--- src/rtl/bus_pkg.sv ---
// Shared widths, FSM state encoding and din synchroniser latency for bus_pin_ctrl.
// SYNC_LAT follows BUS_DIN_SYNC_EN.
package bus_pkg;

  localparam int unsigned ADDR_W = 11;
  localparam int unsigned DATA_W = 4;

`ifdef BUS_DIN_SYNC_EN
  localparam int unsigned SYNC_LAT = 2;
`else
  localparam int unsigned SYNC_LAT = 0;
`endif

  typedef enum logic [1:0] {
    IDLE   = 2'd0,
    ACCESS = 2'd1,
    DONE   = 2'd2
  } state_t;

endpackage

--- src/rtl/din_sync.sv ---
// Parameterised-width two-flop synchroniser for asynchronous input pins.
module din_sync #(
  parameter int unsigned WIDTH = 4
) (
  input  logic             clk,
  input  logic             rst_n,
  input  logic [WIDTH-1:0] d,
  output logic [WIDTH-1:0] q
);

  logic [WIDTH-1:0] meta;

  always_ff @(posedge clk or negedge rst_n) begin
    if (!rst_n) begin
      meta <= '0;
      q    <= '0;
    end else begin
      meta <= d;
      q    <= meta;
    end
  end

endmodule

--- src/rtl/bus_pin_ctrl.sv ---
// Single-transaction bus unit between the CPU core and the external pins.
// Define BUS_DIN_SYNC_EN to route pin_din through a 2-flop synchroniser.
module bus_pin_ctrl
  import bus_pkg::*;
#(
  parameter int unsigned WAIT_CYCLES = 1
) (
  input  logic              clk,
  input  logic              rst_n,
  input  logic              cpu_req,
  input  logic              cpu_we,
  input  logic [ADDR_W-1:0] cpu_addr,
  input  logic [DATA_W-1:0] cpu_wdata,
  output logic [DATA_W-1:0] cpu_rdata,
  output logic              cpu_ready,
  output logic [ADDR_W-1:0] pin_addr,
  output logic              pin_rw,
  output logic [DATA_W-1:0] pin_dout,
  output logic [DATA_W-1:0] pin_oe,
  input  logic [DATA_W-1:0] pin_din
);

  localparam logic [4:0] CNT_LOAD = 5'(WAIT_CYCLES + SYNC_LAT);

  state_t            state_q, state_d;
  logic [4:0]        cnt_q, cnt_d;
  logic              we_q;
  logic              load;
  logic              capture;
  logic [DATA_W-1:0] din_s;

`ifdef BUS_DIN_SYNC_EN
  din_sync #(.WIDTH(DATA_W)) u_din_sync (
    .clk   (clk),
    .rst_n (rst_n),
    .d     (pin_din),
    .q     (din_s)
  );
`else
  assign din_s = pin_din;
`endif

  always_ff @(posedge clk or negedge rst_n) begin
    if (!rst_n) begin
      state_q <= IDLE;
      cnt_q   <= '0;
    end else begin
      state_q <= state_d;
      cnt_q   <= cnt_d;
    end
  end

  always_comb begin
    state_d = state_q;
    cnt_d   = cnt_q;
    load    = 1'b0;
    capture = 1'b0;
    case (state_q)
      IDLE: begin
        if (cpu_req) begin
          load    = 1'b1;
          cnt_d   = CNT_LOAD;
          state_d = ACCESS;
        end
      end
      ACCESS: begin
        if (cnt_q != 5'd0) begin
          cnt_d = cnt_q - 5'd1;
        end else begin
          capture = ~we_q;
          state_d = DONE;
        end
      end
      DONE:    state_d = IDLE;
      default: state_d = IDLE;
    endcase
  end

  always_ff @(posedge clk or negedge rst_n) begin
    if (!rst_n) begin
      pin_addr  <= '0;
      pin_dout  <= '0;
      we_q      <= 1'b0;
      cpu_rdata <= '0;
    end else begin
      if (load) begin
        pin_addr <= cpu_addr;
        pin_dout <= cpu_wdata;
        we_q     <= cpu_we;
      end
      if (capture) begin
        cpu_rdata <= din_s;
      end
    end
  end

  // Direction is decoded from state so reset releases the pins without waiting for a clock.
  assign pin_rw    = (state_q != IDLE) && we_q;
  assign pin_oe    = {DATA_W{pin_rw}};
  assign cpu_ready = (state_q == DONE);

endmodule
--- config.mk ---
export PLATFORM = asap7
export DESIGN_NAME = bus_pin_ctrl
export DESIGN_NICKNAME = d
export VERILOG_FILES = /design/src/rtl/bus_pkg.sv /design/src/rtl/din_sync.sv /design/src/rtl/bus_pin_ctrl.sv
export SDC_FILE = /design/constraint.sdc
export NUM_CORES = 1
export LEC_CHECK = 0
export BUFFER_PORTS_ARGS = -buffer_cell BUFx4_ASAP7_75t_R
export CAP_MARGIN = 20
export CORE_MARGIN = 1.2
export CORE_UTILIZATION = 50
export CORNER = BC
export DETAILED_ROUTE_END_ITERATION = 8
export PLACE_DENSITY_LB_ADDON = 0.12
export SLEW_MARGIN = 20
export SYNTH_ARGS = -nofsm -noshare
export SYNTH_HDL_FRONTEND = slang
export SYNTH_SLANG_ARGS = --single-unit
--- constraint.sdc ---
# times in ps, capacitances in fF
create_clock -name clk -period 300 [get_ports clk]
set_clock_uncertainty 5 [all_clocks]
set_input_delay 30 -clock clk [delete_from_list [all_inputs] [get_ports clk]]
set_output_delay 30 -clock clk [all_outputs]
set_load 1 [all_outputs]
==> impl_results.md, run 1 <==
- Hold Crit Depth: 2
- Synth-to-Final Area Change: 40.3%
- Post-route minimum period: 201 ps
- Number of DRC markers in iteration 0: 36
- Initial core utilization: 51.9%
- I/O Buffers: 47
- M3 WL: 175 um
- Die area: 72.4 sq um
- Max-slew headroom: 74.8%
- Stages on the worst setup path: 3
- Via Count: 1323
- Row count: 22
- Post-synthesis cell count: 130
- Startpoint type of the worst setup path: flip-flop
- Die height: 8.51 um
- M2 wire length: 120 um
- Sink Count: 27
- Final WL: 356 um
- Worst-Skew Late Latency: 37 ps
- Root Buffer Master: BUFx2
- Flops & latches, synth: 27
- CTS tree: built
- Yosys top cell by area: DFFASRHQNx1
- Vias per inst: 5.23
- Register area share after synthesis: 54.9%
- N_diodes: 0
- Worst path cell trace: INVx1 -> AND2x2 -> BUFx4
- Hold Vio Cnt, Final: 0
- Critical path class: reg -> out
- Buf/Inv on CP: 2
- Dpl hpwl: 273 um
- Final GP Congestion: 0.511
- Slowest stage delay, CP: 64 ps
- Fmax: 4990 MHz
- Vias in the first global route: 1346
- Wire per inst: 1.41 um
- Max VDD drop: 6.86 mV
- Final nets: 233
- Yosys warnings: 1
- Max cap viols: 0
- Drc violations: 0
- Final Cell Area: 26.2 sq um
- Share of cells above drive strength 1: 33.5%
- Leak: 11.8 nW
- Final antenna-violating net count: 0
- Die Wd: 8.51 um
- Core area: 35.9 sq um
- Post-CTS Resized: 0
- Largest net degree at the start of global routing: 34
- Crit-path slowest cell: DFFASRHQNx1
- First-pass GRT wire length: 567 um
- Most common cell after layout, fill and taps aside: BUFx4
- Setup violations, final: 0
- Setup Fix Bufs, Post-CTS: 0
- P per Cell Area: 26200 mW/mm^2
- Core Util, Final: 72.8%
- TNS Setup: 0 ps
- Crit path DAT: 166 ps
- H-tree Lvls: 1
- Slew @ Worst Pin: 80.7 ps
- GRT Util Overall: 6.16%
- Worst Path Max Fanout: 8
- Outcome: complete, no violations
- DR WL M4: 28 um
- Commonest non-fill, non-tap cells in the layout: 47 x BUFx4, 27 x DFFASRHQNx1, 27 x TIEHIx1, 24 x INVx1, 22 x AO21x1
- Avg Inst Size Synth: 0.143 sq um
- Drt pass-1 iters: 2
- Slew Limit Fails: 0
- Delay-heaviest family, CP: flip-flops
- Global route overflow: 0
- Dominant cells by area after synthesis: DFFASRHQNx1 55%, AO21x1 10%, NOR2x1 9.4%
- CP Capture Type: primary output
- Total power: 0.000687 W
- Io pins: 48
- Synth unique cells: 21
- CTS buffer count: 3
- Maximum buffer depth of the clock tree: 2
- RSZ-0062 raised after global routing: false
- Fin crit share: 66.9%
- Synthesized cell area: 18.6 sq um
- Worst Hold Class: in -> reg
- Worst reg2reg path depth: 4
- Share of the synthesized area in the top cell type: 54.9%
- Placed Area: 24.8 sq um
- Clk slew on worst S/H paths: 32 ps
- WP data required: 265 ps
==> final timing paths <==
kind                                         from                        to  slack [ps]
setup / recovery           state_q[1]$_DFFE_PN0P_                 cpu_ready          99
hold / removal                       cpu_wdata[3]   pin_dout[3]$_DFFE_PN0P_           3
setup reg to reg           state_q[0]$_DFFE_PN0P_  pin_addr[10]$_DFFE_PN0P_         113
hold reg to reg              cnt_q[4]$_DFFE_PN0P_      cnt_q[4]$_DFFE_PN0P_          38
max in group asynchronous                   rst_n      cnt_q[2]$_DFFE_PN0P_         259
min in group asynchronous                   rst_n   pin_addr[2]$_DFFE_PN0P_          13
==> timing repair <==
| action | 4_1_cts | 5_1_grt |
|---|---|---|
| hold buffers | 1 | 11 |
| hold endpoints to repair | 27 | 12 |
| endpoints found under the setup margin | 0 | 0 |
==> routing by layer <==
layer	track usage [%]	share of wire [%]	vias up
M1	-	-	534
M2	12.0	34	682
M3	13.0	49	76
M4	2.19	7.9	31
M5	2.97	8.4	0
M6	0	0	0
M7	0	0	-
==> where the power goes <==
part | switching (W) | internal, W | total, W | leakage [nW]
combinational | 0.000142 | 0.000206 | 0.000348 | 8.44
sequential | 0.0000559 | 0.000207 | 0.000263 | 3.03
clock | 0.0000398 | 0.0000365 | 0.0000762 | 0.359
total | 0.000237 | 0.000449 | 0.000687 | 11.8
==> kinds of logic (layout without fill, tap and decap cells) <==
logic type	count (synthesis)	after routing	synth area share, %
AO/OA/AOI/OAI	29	29	14.5
XOR/XNOR	1	1	0.860
buffers and inverters	35	88	11.6
flip-flops	27	27	54.9
other	1	27	0.235
AND/OR/NAND/NOR	37	37	18.0
==> final cells by class <==
class                           instances  area (sq um)
Clock buffer                            4         0.452
Fill cell                             194          9.75
Inverter                               24          1.05
Multi-Input combinational cell         67          6.21
Sequential cell                        27          10.2
Tap cell                               44          1.28
Tie cell                               27          1.18
Timing Repair Buffer                   60          5.76
==> sequential cells by signal (all words and copies together), names as in the netlist <==
name       count
cnt_q          5
state_q        2
pin_addr      11
we_q           1
cpu_rdata      4
pin_dout       4
==> cell usage after synthesis <==
cell type and count:
AND2x2 1, AND3x1 4, AND4x1 3, AND5x1 1
AO21x1 22, AO21x2 1, AOI21x1 2, BUFx2 6
BUFx3 1, BUFx6f 4, DFFASRHQNx1 27, INVx1 24
NAND2x1 2, NOR2x1 20, OA21x2 2, OAI21x1 2
OR2x2 1, OR3x1 2, OR4x1 3, TIEHIx1 1
XNOR2x2 1
==> through the flow <==
stage          setup WS [ps]  std cells  hold slack [ps]
2_1_floorplan            138        156             8.10
3_3_place_gp             127        237             34.1
3_5_place_dp             122        237             34.3
4_1_cts                 99.6        242             1.22
5_1_grt                 94.4        253            0.297
6_report                99.4        253             2.59
Power figures use the tool's default switching activity.
==> run 2: changes to the inputs <==
--- a/config.mk
+++ b/config.mk
@@ -8,7 +8,7 @@
 export BUFFER_PORTS_ARGS = -buffer_cell BUFx4_ASAP7_75t_R
 export CAP_MARGIN = 20
 export CORE_MARGIN = 1.2
-export CORE_UTILIZATION = 50
+export CORE_UTILIZATION = 46
 export CORNER = BC
 export DETAILED_ROUTE_END_ITERATION = 8
 export PLACE_DENSITY_LB_ADDON = 0.12
==> constraint.sdc (replaced) <==
# times in ps, capacitances in fF
create_clock -name clk -period 167 [get_ports clk]
set_clock_uncertainty 5 [all_clocks]
set_input_delay 16.7 -clock clk [delete_from_list [all_inputs] [get_ports clk]]
set_output_delay 16.7 -clock clk [all_outputs]
set_load 1 [all_outputs]
==> impl_results.md, run 2 (same netlist as run 1, synthesis figures left out) <==
- Outcome: finished, violations left (was complete, no violations)
- Failing checks: setup timing
- CTS buffer count: 3 (unchanged)
- WP data required: 145 ps (was 265 ps)
- M3 WL: 220 um (was 175 um)
- Setup violations, final: 6 (was 0)
- CTS tree: built (unchanged)
- Most common cell after layout, fill and taps aside: BUFx4 (unchanged)
- Total power: 0.00129 W (was 0.000687 W)
- Critical path class: reg -> out (unchanged)
- Footprint of the multi-input gates: 6.40 sq um (was 6.21 sq um)
- RSZ-0062 raised after global routing: true (was false)
- Drt pass-1 iters: 2 (unchanged)
- Vias per inst: 5.31 (was 5.23)
- Core area: 39.2 sq um (was 35.9 sq um)
- Max cap viols: 0 (unchanged)
- Worst-Skew Late Latency: 38 ps (was 37 ps)
- Reg-to-reg startpoint: cnt_q[1]$_DFFE_PN0P_ (was state_q[0]$_DFFE_PN0P_)
- Final nets: 275 (was 233)
- CP Launch Point: state_q[0]$_DFFE_PN0P_ (was state_q[1]$_DFFE_PN0P_)
- Io pins: 48 (unchanged)
- P per Cell Area: 43700 mW/mm^2 (was 26200 mW/mm^2)
- DR WL M4: 40 um (was 28 um)
- Hold_ws: 4.75 ps (was 2.59 ps)
- Register area: 10.2 sq um (unchanged)
- Slew @ Worst Pin: 92.8 ps (was 80.7 ps)
- Biggest regs: pin_addr x11, cnt_q x5 (unchanged)
- Clk slew on worst S/H paths: 35 ps (was 32 ps)
- Filler cells: 196 (was 194)
- Die height: 8.77 um (was 8.51 um)
- Startpoint type of the worst setup path: flip-flop (unchanged)
- Wire per inst: 1.40 um (was 1.41 um)
- Leak: 14.4 nW (was 11.8 nW)
- Max-slew headroom: 71.0% (was 74.8%)
- Worst Path Max Fanout: 5 (was 8)
- Crit path to: pin_oe[1] (was cpu_ready)
- Final Cell Area: 29.5 sq um (was 26.2 sq um)
- Crit path DAT: 152 ps (was 166 ps)
- N_diodes: 0 (unchanged)
- R2R Setup Slk: 6 ps (was 113 ps)
- Max VDD drop: 14.4 mV (was 6.86 mV)
- Synth-to-Final Area Change: 58.4% (was 40.3%)
- Final antenna-violating net count: 0 (unchanged)
- Final WL: 417 um (was 356 um)
- GRT Util Overall: 6.81% (was 6.16%)
- Placed Area: 25.4 sq um (was 24.8 sq um)
- M2 wire length: 130 um (was 120 um)
- Top reg by flops: pin_addr (unchanged)
- Die area: 76.9 sq um (was 72.4 sq um)
- Worst Setup Slack, final: -6.22 ps (was 99.4 ps)
- Slew Limit Fails: 0 (unchanged)
- Commonest non-fill, non-tap cells in the layout: 47 x BUFx4, 45 x BUFx2, 27 x DFFASRHQNx1, 27 x TIEHIx1, 23 x INVx1 (was 47 x BUFx4, 27 x DFFASRHQNx1, 27 x TIEHIx1, 24 x INVx1, 22 x AO21x1)
- Row count: 23 (was 22)
- First-pass GRT wire length: 686 um (was 567 um)
- Max FFs per register: 11 (unchanged)
- Initial core utilization: 47.5% (was 51.9%)
- Number of DRC markers in iteration 0: 37 (was 36)
- H-tree Lvls: 1 (unchanged)
- Root Buffer Master: BUFx2 (unchanged)
- Vias in the first global route: 1607 (was 1346)
- Worst reg2reg path depth: 5 (was 4)
- Global route overflow: 0 (unchanged)
- Worst Hold Class: in -> async (was in -> reg)
- Sink Count: 27 (unchanged)
- Fin crit share: 104%
- CP Capture Type: primary output (unchanged)
- Post-route minimum period: 173 ps
- Dpl hpwl: 279 um (was 273 um)
- Maximum buffer depth of the clock tree: 2 (unchanged)
- Share of cells above drive strength 1: 45.8% (was 33.5%)
- Fmax: 5770 MHz
- Largest net degree at the start of global routing: 28 (was 34)
- Reg2Reg Capture Point: cnt_q[2]$_DFFE_PN0P_ (was pin_addr[10]$_DFFE_PN0P_)
- Final GP Congestion: 0.503 (was 0.511)
- I/O Buffers: 47 (unchanged)
- Drc violations: 0 (unchanged)
- Hold Vio Cnt, Final: 0 (unchanged)
- Via Count: 1578 (was 1323)
- Die Wd: 8.77 um (was 8.51 um)
-- run 2: stage by stage --
| step | instances | util [%] | worst slack [ps] | TNS, ps |
|---|---|---|---|---|
| finish | 297 | 75.3 | -6.22 | -31.5 |
| global route | 297 | 75.3 | -13.4 | -74.1 |
| CTS | 293 | 74.0 | -5.70 | -32.6 |
| detailed placement | 245 | 64.8 | -3.14 | -9.64 |
| global placement | 245 | 64.8 | 0.228 | 0 |
| floorplan | 156 | - | 4.95 | 0 |
-- run 2: cell type report --
| type | count | share of cell area [%] |
|---|---|---|
| multi-input cells | 67 | 21.7 |
| repair buffers | 102 | 30.5 |
| well taps | 46 | 4.54 |
| flip-flops and latches | 27 | 34.6 |
| clock inverters | 1 | 0.296 |
| inverters | 24 | 3.65 |
| clock buffers | 3 | 0.740 |
| tie cells | 27 | 4.00 |
-- run 2: worst min-delay path by stage --
stage,start,to,slack [ps],cells past startpoint
finish,rst_n,pin_addr[1]$_DFFE_PN0P_,5,3
detailed placement,rst_n,pin_dout[2]$_DFFE_PN0P_,21,1
floorplan,rst_n,cnt_q[0]$_DFFE_PN0P_,-5,0
CTS,rst_n,pin_dout[2]$_DFFE_PN0P_,8,3
global placement,rst_n,pin_dout[2]$_DFFE_PN0P_,21,1
global route,rst_n,pin_addr[1]$_DFFE_PN0P_,6,3
-- run 2: critical path, cell delays in order, from the launching register on --
cell         delay (ps)
DFFASRHQNx1          52
BUFx3                21
AOI21x1              16
BUFx4                24
-- run 2: report_power, final --
part / internal [W] / switching [W] / leakage, nW / total [W]
combinational: 0.000431 / 0.000303 / 11.1 / 0.000734
clock: 0.0000290 / 0.0000763 / 0.196 / 0.000105
sequential: 0.000371 / 0.0000792 / 3.03 / 0.000451
-- run 2: metal layers --
metal	vias up	global-route usage, %	part of all wire [%]
M3	103	14.8	53
M2	824	12.6	31
M1	618	-	-
M5	0	3.00	6.2
M4	33	2.83	9.6
M6	0	0	0
M7	-	0	0
-- run 2: repair_timing --
item	4_1_cts	5_1_grt
pin swaps	0	1
hold endpoints to repair	47	0
setup buffers	2	4
resized for setup	3	1
setup endpoints to repair	10	10
hold buffers	42	0
==> run 3: changes to the inputs <==
--- a/config.mk
+++ b/config.mk
@@ -8,11 +8,12 @@
 export BUFFER_PORTS_ARGS = -buffer_cell BUFx4_ASAP7_75t_R
 export CAP_MARGIN = 20
 export CORE_MARGIN = 1.2
-export CORE_UTILIZATION = 46
+export CORE_UTILIZATION = 50
 export CORNER = BC
 export DETAILED_ROUTE_END_ITERATION = 8
+export GPL_TIMING_DRIVEN = 0
 export PLACE_DENSITY_LB_ADDON = 0.12
-export SLEW_MARGIN = 20
+export SLEW_MARGIN = 0
 export SYNTH_ARGS = -nofsm -noshare
 export SYNTH_HDL_FRONTEND = slang
 export SYNTH_SLANG_ARGS = --single-unit
==> constraint.sdc (replaced) <==
# times in ps, capacitances in fF
create_clock -name clk -period 170 [get_ports clk]
set_clock_uncertainty 5 [all_clocks]
set_input_delay 17 -clock clk [delete_from_list [all_inputs] [get_ports clk]]
set_output_delay 17 -clock clk [all_outputs]
set_load 1 [all_outputs]
==> impl_results.md, run 3 (same netlist as run 1, synthesis figures left out) <==
- Outcome: finished, violations left (unchanged)
- Failing checks: setup timing (unchanged)
- GR Layer Usage M3: 16.6% (was 14.8%)
- Worst Hold End: cpu_rdata[0]$_DFFE_PN0P_
- Crit-path slowest cell: DFFASRHQNx1 (unchanged)
- Crit path DAT: 148 ps (was 152 ps)
- Final WL: 436 um (was 417 um)
- Drt pass-1 iters: 2 (unchanged)
- Buf/Inv on CP: 3 (was 2)
- Clk slew on worst S/H paths: 34 ps (was 35 ps)
- Delay-heaviest family, CP: flip-flops (unchanged)
- Worst path cell trace: BUFx6f -> AOI21x1 -> BUFx3 -> BUFx6f (was BUFx3 -> AOI21x1 -> BUFx4)
- Global-route track usage on M4: 2.72% (was 2.83%)
- Fin crit share: 100%
- CTS tree: built (unchanged)
- Vias per inst: 5.43 (was 5.31)
- Drc violations: 0 (unchanged)
- Via Count: 1641 (was 1578)
- Footprint of the multi-input gates: 6.21 sq um (was 6.40 sq um)
- Post-route minimum period: 170 ps
- Filler cells: 146 (was 196)
- Max VDD drop: 14.7 mV (was 14.4 mV)
- Die Wd: 8.51 um (was 8.77 um)
- Row count: 22 (was 23)
- Maximum buffer depth of the clock tree: 2 (unchanged)
- Leak: 15.4 nW (was 14.4 nW)
- H-tree Lvls: 1 (unchanged)
- First-pass GRT wire length: 703 um (was 686 um)
- Die height: 8.51 um (was 8.77 um)
- Startpoint type of the worst setup path: flip-flop (unchanged)
- Placed Cells: 247 (was 245)
- TNS Setup: -0.0401 ps (was -31.5 ps)
- Final antenna-violating net count: 0 (unchanged)
- Min-delay src: pin_din[0]
- CTS buffer count: 3 (unchanged)
- CP Capture Type: primary output (unchanged)
- Initial core utilization: 51.9% (was 47.5%)
- Global route overflow: 0 (unchanged)
- Max-slew headroom: 72.8% (was 71.0%)
- P per Cell Area: 44500 mW/mm^2 (was 43700 mW/mm^2)
- Reg2Reg Capture Point: cpu_rdata[0]$_DFFE_PN0P_ (was cnt_q[2]$_DFFE_PN0P_)
- R2R Setup Slk: 3 ps (was 6 ps)
- Sink Count: 27 (unchanged)
- Hold Vio Cnt, Final: 0 (unchanged)
- Setup violations, final: 1 (was 6)
- Register area: 10.2 sq um (unchanged)
- Commonest non-fill, non-tap cells in the layout: 45 x BUFx2, 43 x BUFx4, 27 x DFFASRHQNx1, 27 x TIEHIx1, 23 x INVx1 (was 47 x BUFx4, 45 x BUFx2, 27 x DFFASRHQNx1, 27 x TIEHIx1, 23 x INVx1)
- DP Worst Slack: 1.08 ps (was -3.14 ps)
- Slew Limit Fails: 0 (unchanged)
- Slowest stage delay, CP: 48 ps (was 52 ps)
- Largest net degree at the start of global routing: 28 (unchanged)
- Worst-Skew Late Latency: 38 ps (about the same)
- Slew @ Worst Pin: 86.9 ps (was 92.8 ps)
- Number of DRC markers in iteration 0: 62 (was 37)
- Vias in the first global route: 1651 (was 1607)
- Crit path top cell by count: BUFx6f
- M2 Use GR: 15.0% (was 12.6%)
- Final GP Congestion: 0.525 (was 0.503)
- Biggest regs: pin_addr x11, cnt_q x5 (unchanged)
- Max cap viols: 0 (unchanged)
- Synth-to-Final Area Change: 62.2% (was 58.4%)
- Fmax: 5880 MHz
- Hold Crit Depth: 3
- Reg-to-reg startpoint: cnt_q[4]$_DFFE_PN0P_ (was cnt_q[1]$_DFFE_PN0P_)
- Die area: 72.4 sq um (was 76.9 sq um)
- Final nets: 282 (was 275)
- Top reg by flops: pin_addr (unchanged)
- Root Buffer Master: BUFx2 (unchanged)
- Share of cells above drive strength 1: 46.5% (was 45.8%)
- Most crowded layer after global routing: M3 (unchanged)
- Critical path class: reg -> out (unchanged)
- Core area: 35.9 sq um (was 39.2 sq um)
- Dpl hpwl: 282 um (was 279 um)
- GRT Util Overall: 7.69% (was 6.81%)
- Wire per inst: 1.44 um (was 1.40 um)
- Max FFs per register: 11 (unchanged)
- Most common cell after layout, fill and taps aside: BUFx2 (was BUFx4)
- N_diodes: 0 (unchanged)
- Io pins: 48 (unchanged)
- WP data required: 148 ps (was 145 ps)
- Worst Setup Slack, final: -0.0401 ps (was -6.22 ps)
- Worst Path Max Fanout: 5 (unchanged)
- Worst reg2reg path depth: 4 (was 5)
- Worst Hold Class: in -> reg (was in -> async)
- Final non-filler cell total: 302 (was 297)
- RSZ-0062 raised after global routing: true (unchanged)
- I/O Buffers: 47 (unchanged)
[run 3: cell count changes in the layout (fill, tap and decap cells not counted), sizes merged]
cell and delta:
BUF +7
[run 3: worst register-to-register path, stage by stage (launching register included)]
cell         delay [ps]
DFFASRHQNx1          56
AND5x1               38
AND4x1               27
BUFx6f               17
AO21x1               15
[run 3: metal layers]
layer | vias to the layer above | routed length (um)
M1 | 632 | -
M2 | 843 | 123
M3 | 135 | 231
M4 | 31 | 54
M5 | 0 | 26
M6 | 0 | 0
M7 | - | 0
[run 3: layout make-up]
type                       count  area share (%)
multi-input combinational     67            20.5
tap                           44            4.24
buffer                        10            3.38
clock buffer                   3           0.723
sequential                    27            33.8
tie                           27            3.91
clock inverter                 1           0.289
inverter                      24            3.52
timing repair buffer          99            29.6
[run 3: per-stage QoR]
stage / cell area [sq um] / power [W] / hold WS, ps / utilization [%]
detailed placement: 25.9 / 0.00115 / 21.6 / 72.0
global placement: 25.9 / 0.00114 / 21.3 / 72.0
finish: 30.2 / 0.00135 / 1.03 / 84.2
floorplan: 19.8 / 0.000893 / -4.90 / -
global route: 30.2 / 0.00140 / -0.321 / 84.2
CTS: 29.4 / 0.00131 / 0.293 / 81.9
[run 3: worst max path at each step]
stage	start	end	slack (ps)	depth (start not counted)
floorplan	cnt_q[2]$_DFFE_PN0P_	cpu_rdata[0]$_DFFE_PN0P_	8	4
global placement	cnt_q[2]$_DFFE_PN0P_	cpu_rdata[1]$_DFFE_PN0P_	3	5
detailed placement	cnt_q[2]$_DFFE_PN0P_	cpu_rdata[0]$_DFFE_PN0P_	1	5
CTS	state_q[1]$_DFFE_PN0P_	pin_oe[3]	-5	4
global route	state_q[1]$_DFFE_PN0P_	pin_oe[1]	-5	4
finish	state_q[1]$_DFFE_PN0P_	pin_oe[3]	-0.04	4
[run 3: power breakdown]
group          switching [W]  internal, W
clock              0.0000746    0.0000286
sequential         0.0000792     0.000365
combinational       0.000318     0.000482
total               0.000472     0.000875
[run 3: timing repair]
action	CTS	global route
setup buffers	6	6
hold endpoints to repair	47	3
hold buffers	37	3
endpoints found under the setup margin	9	10
pin swaps	1	1
gates resized for setup	1	12
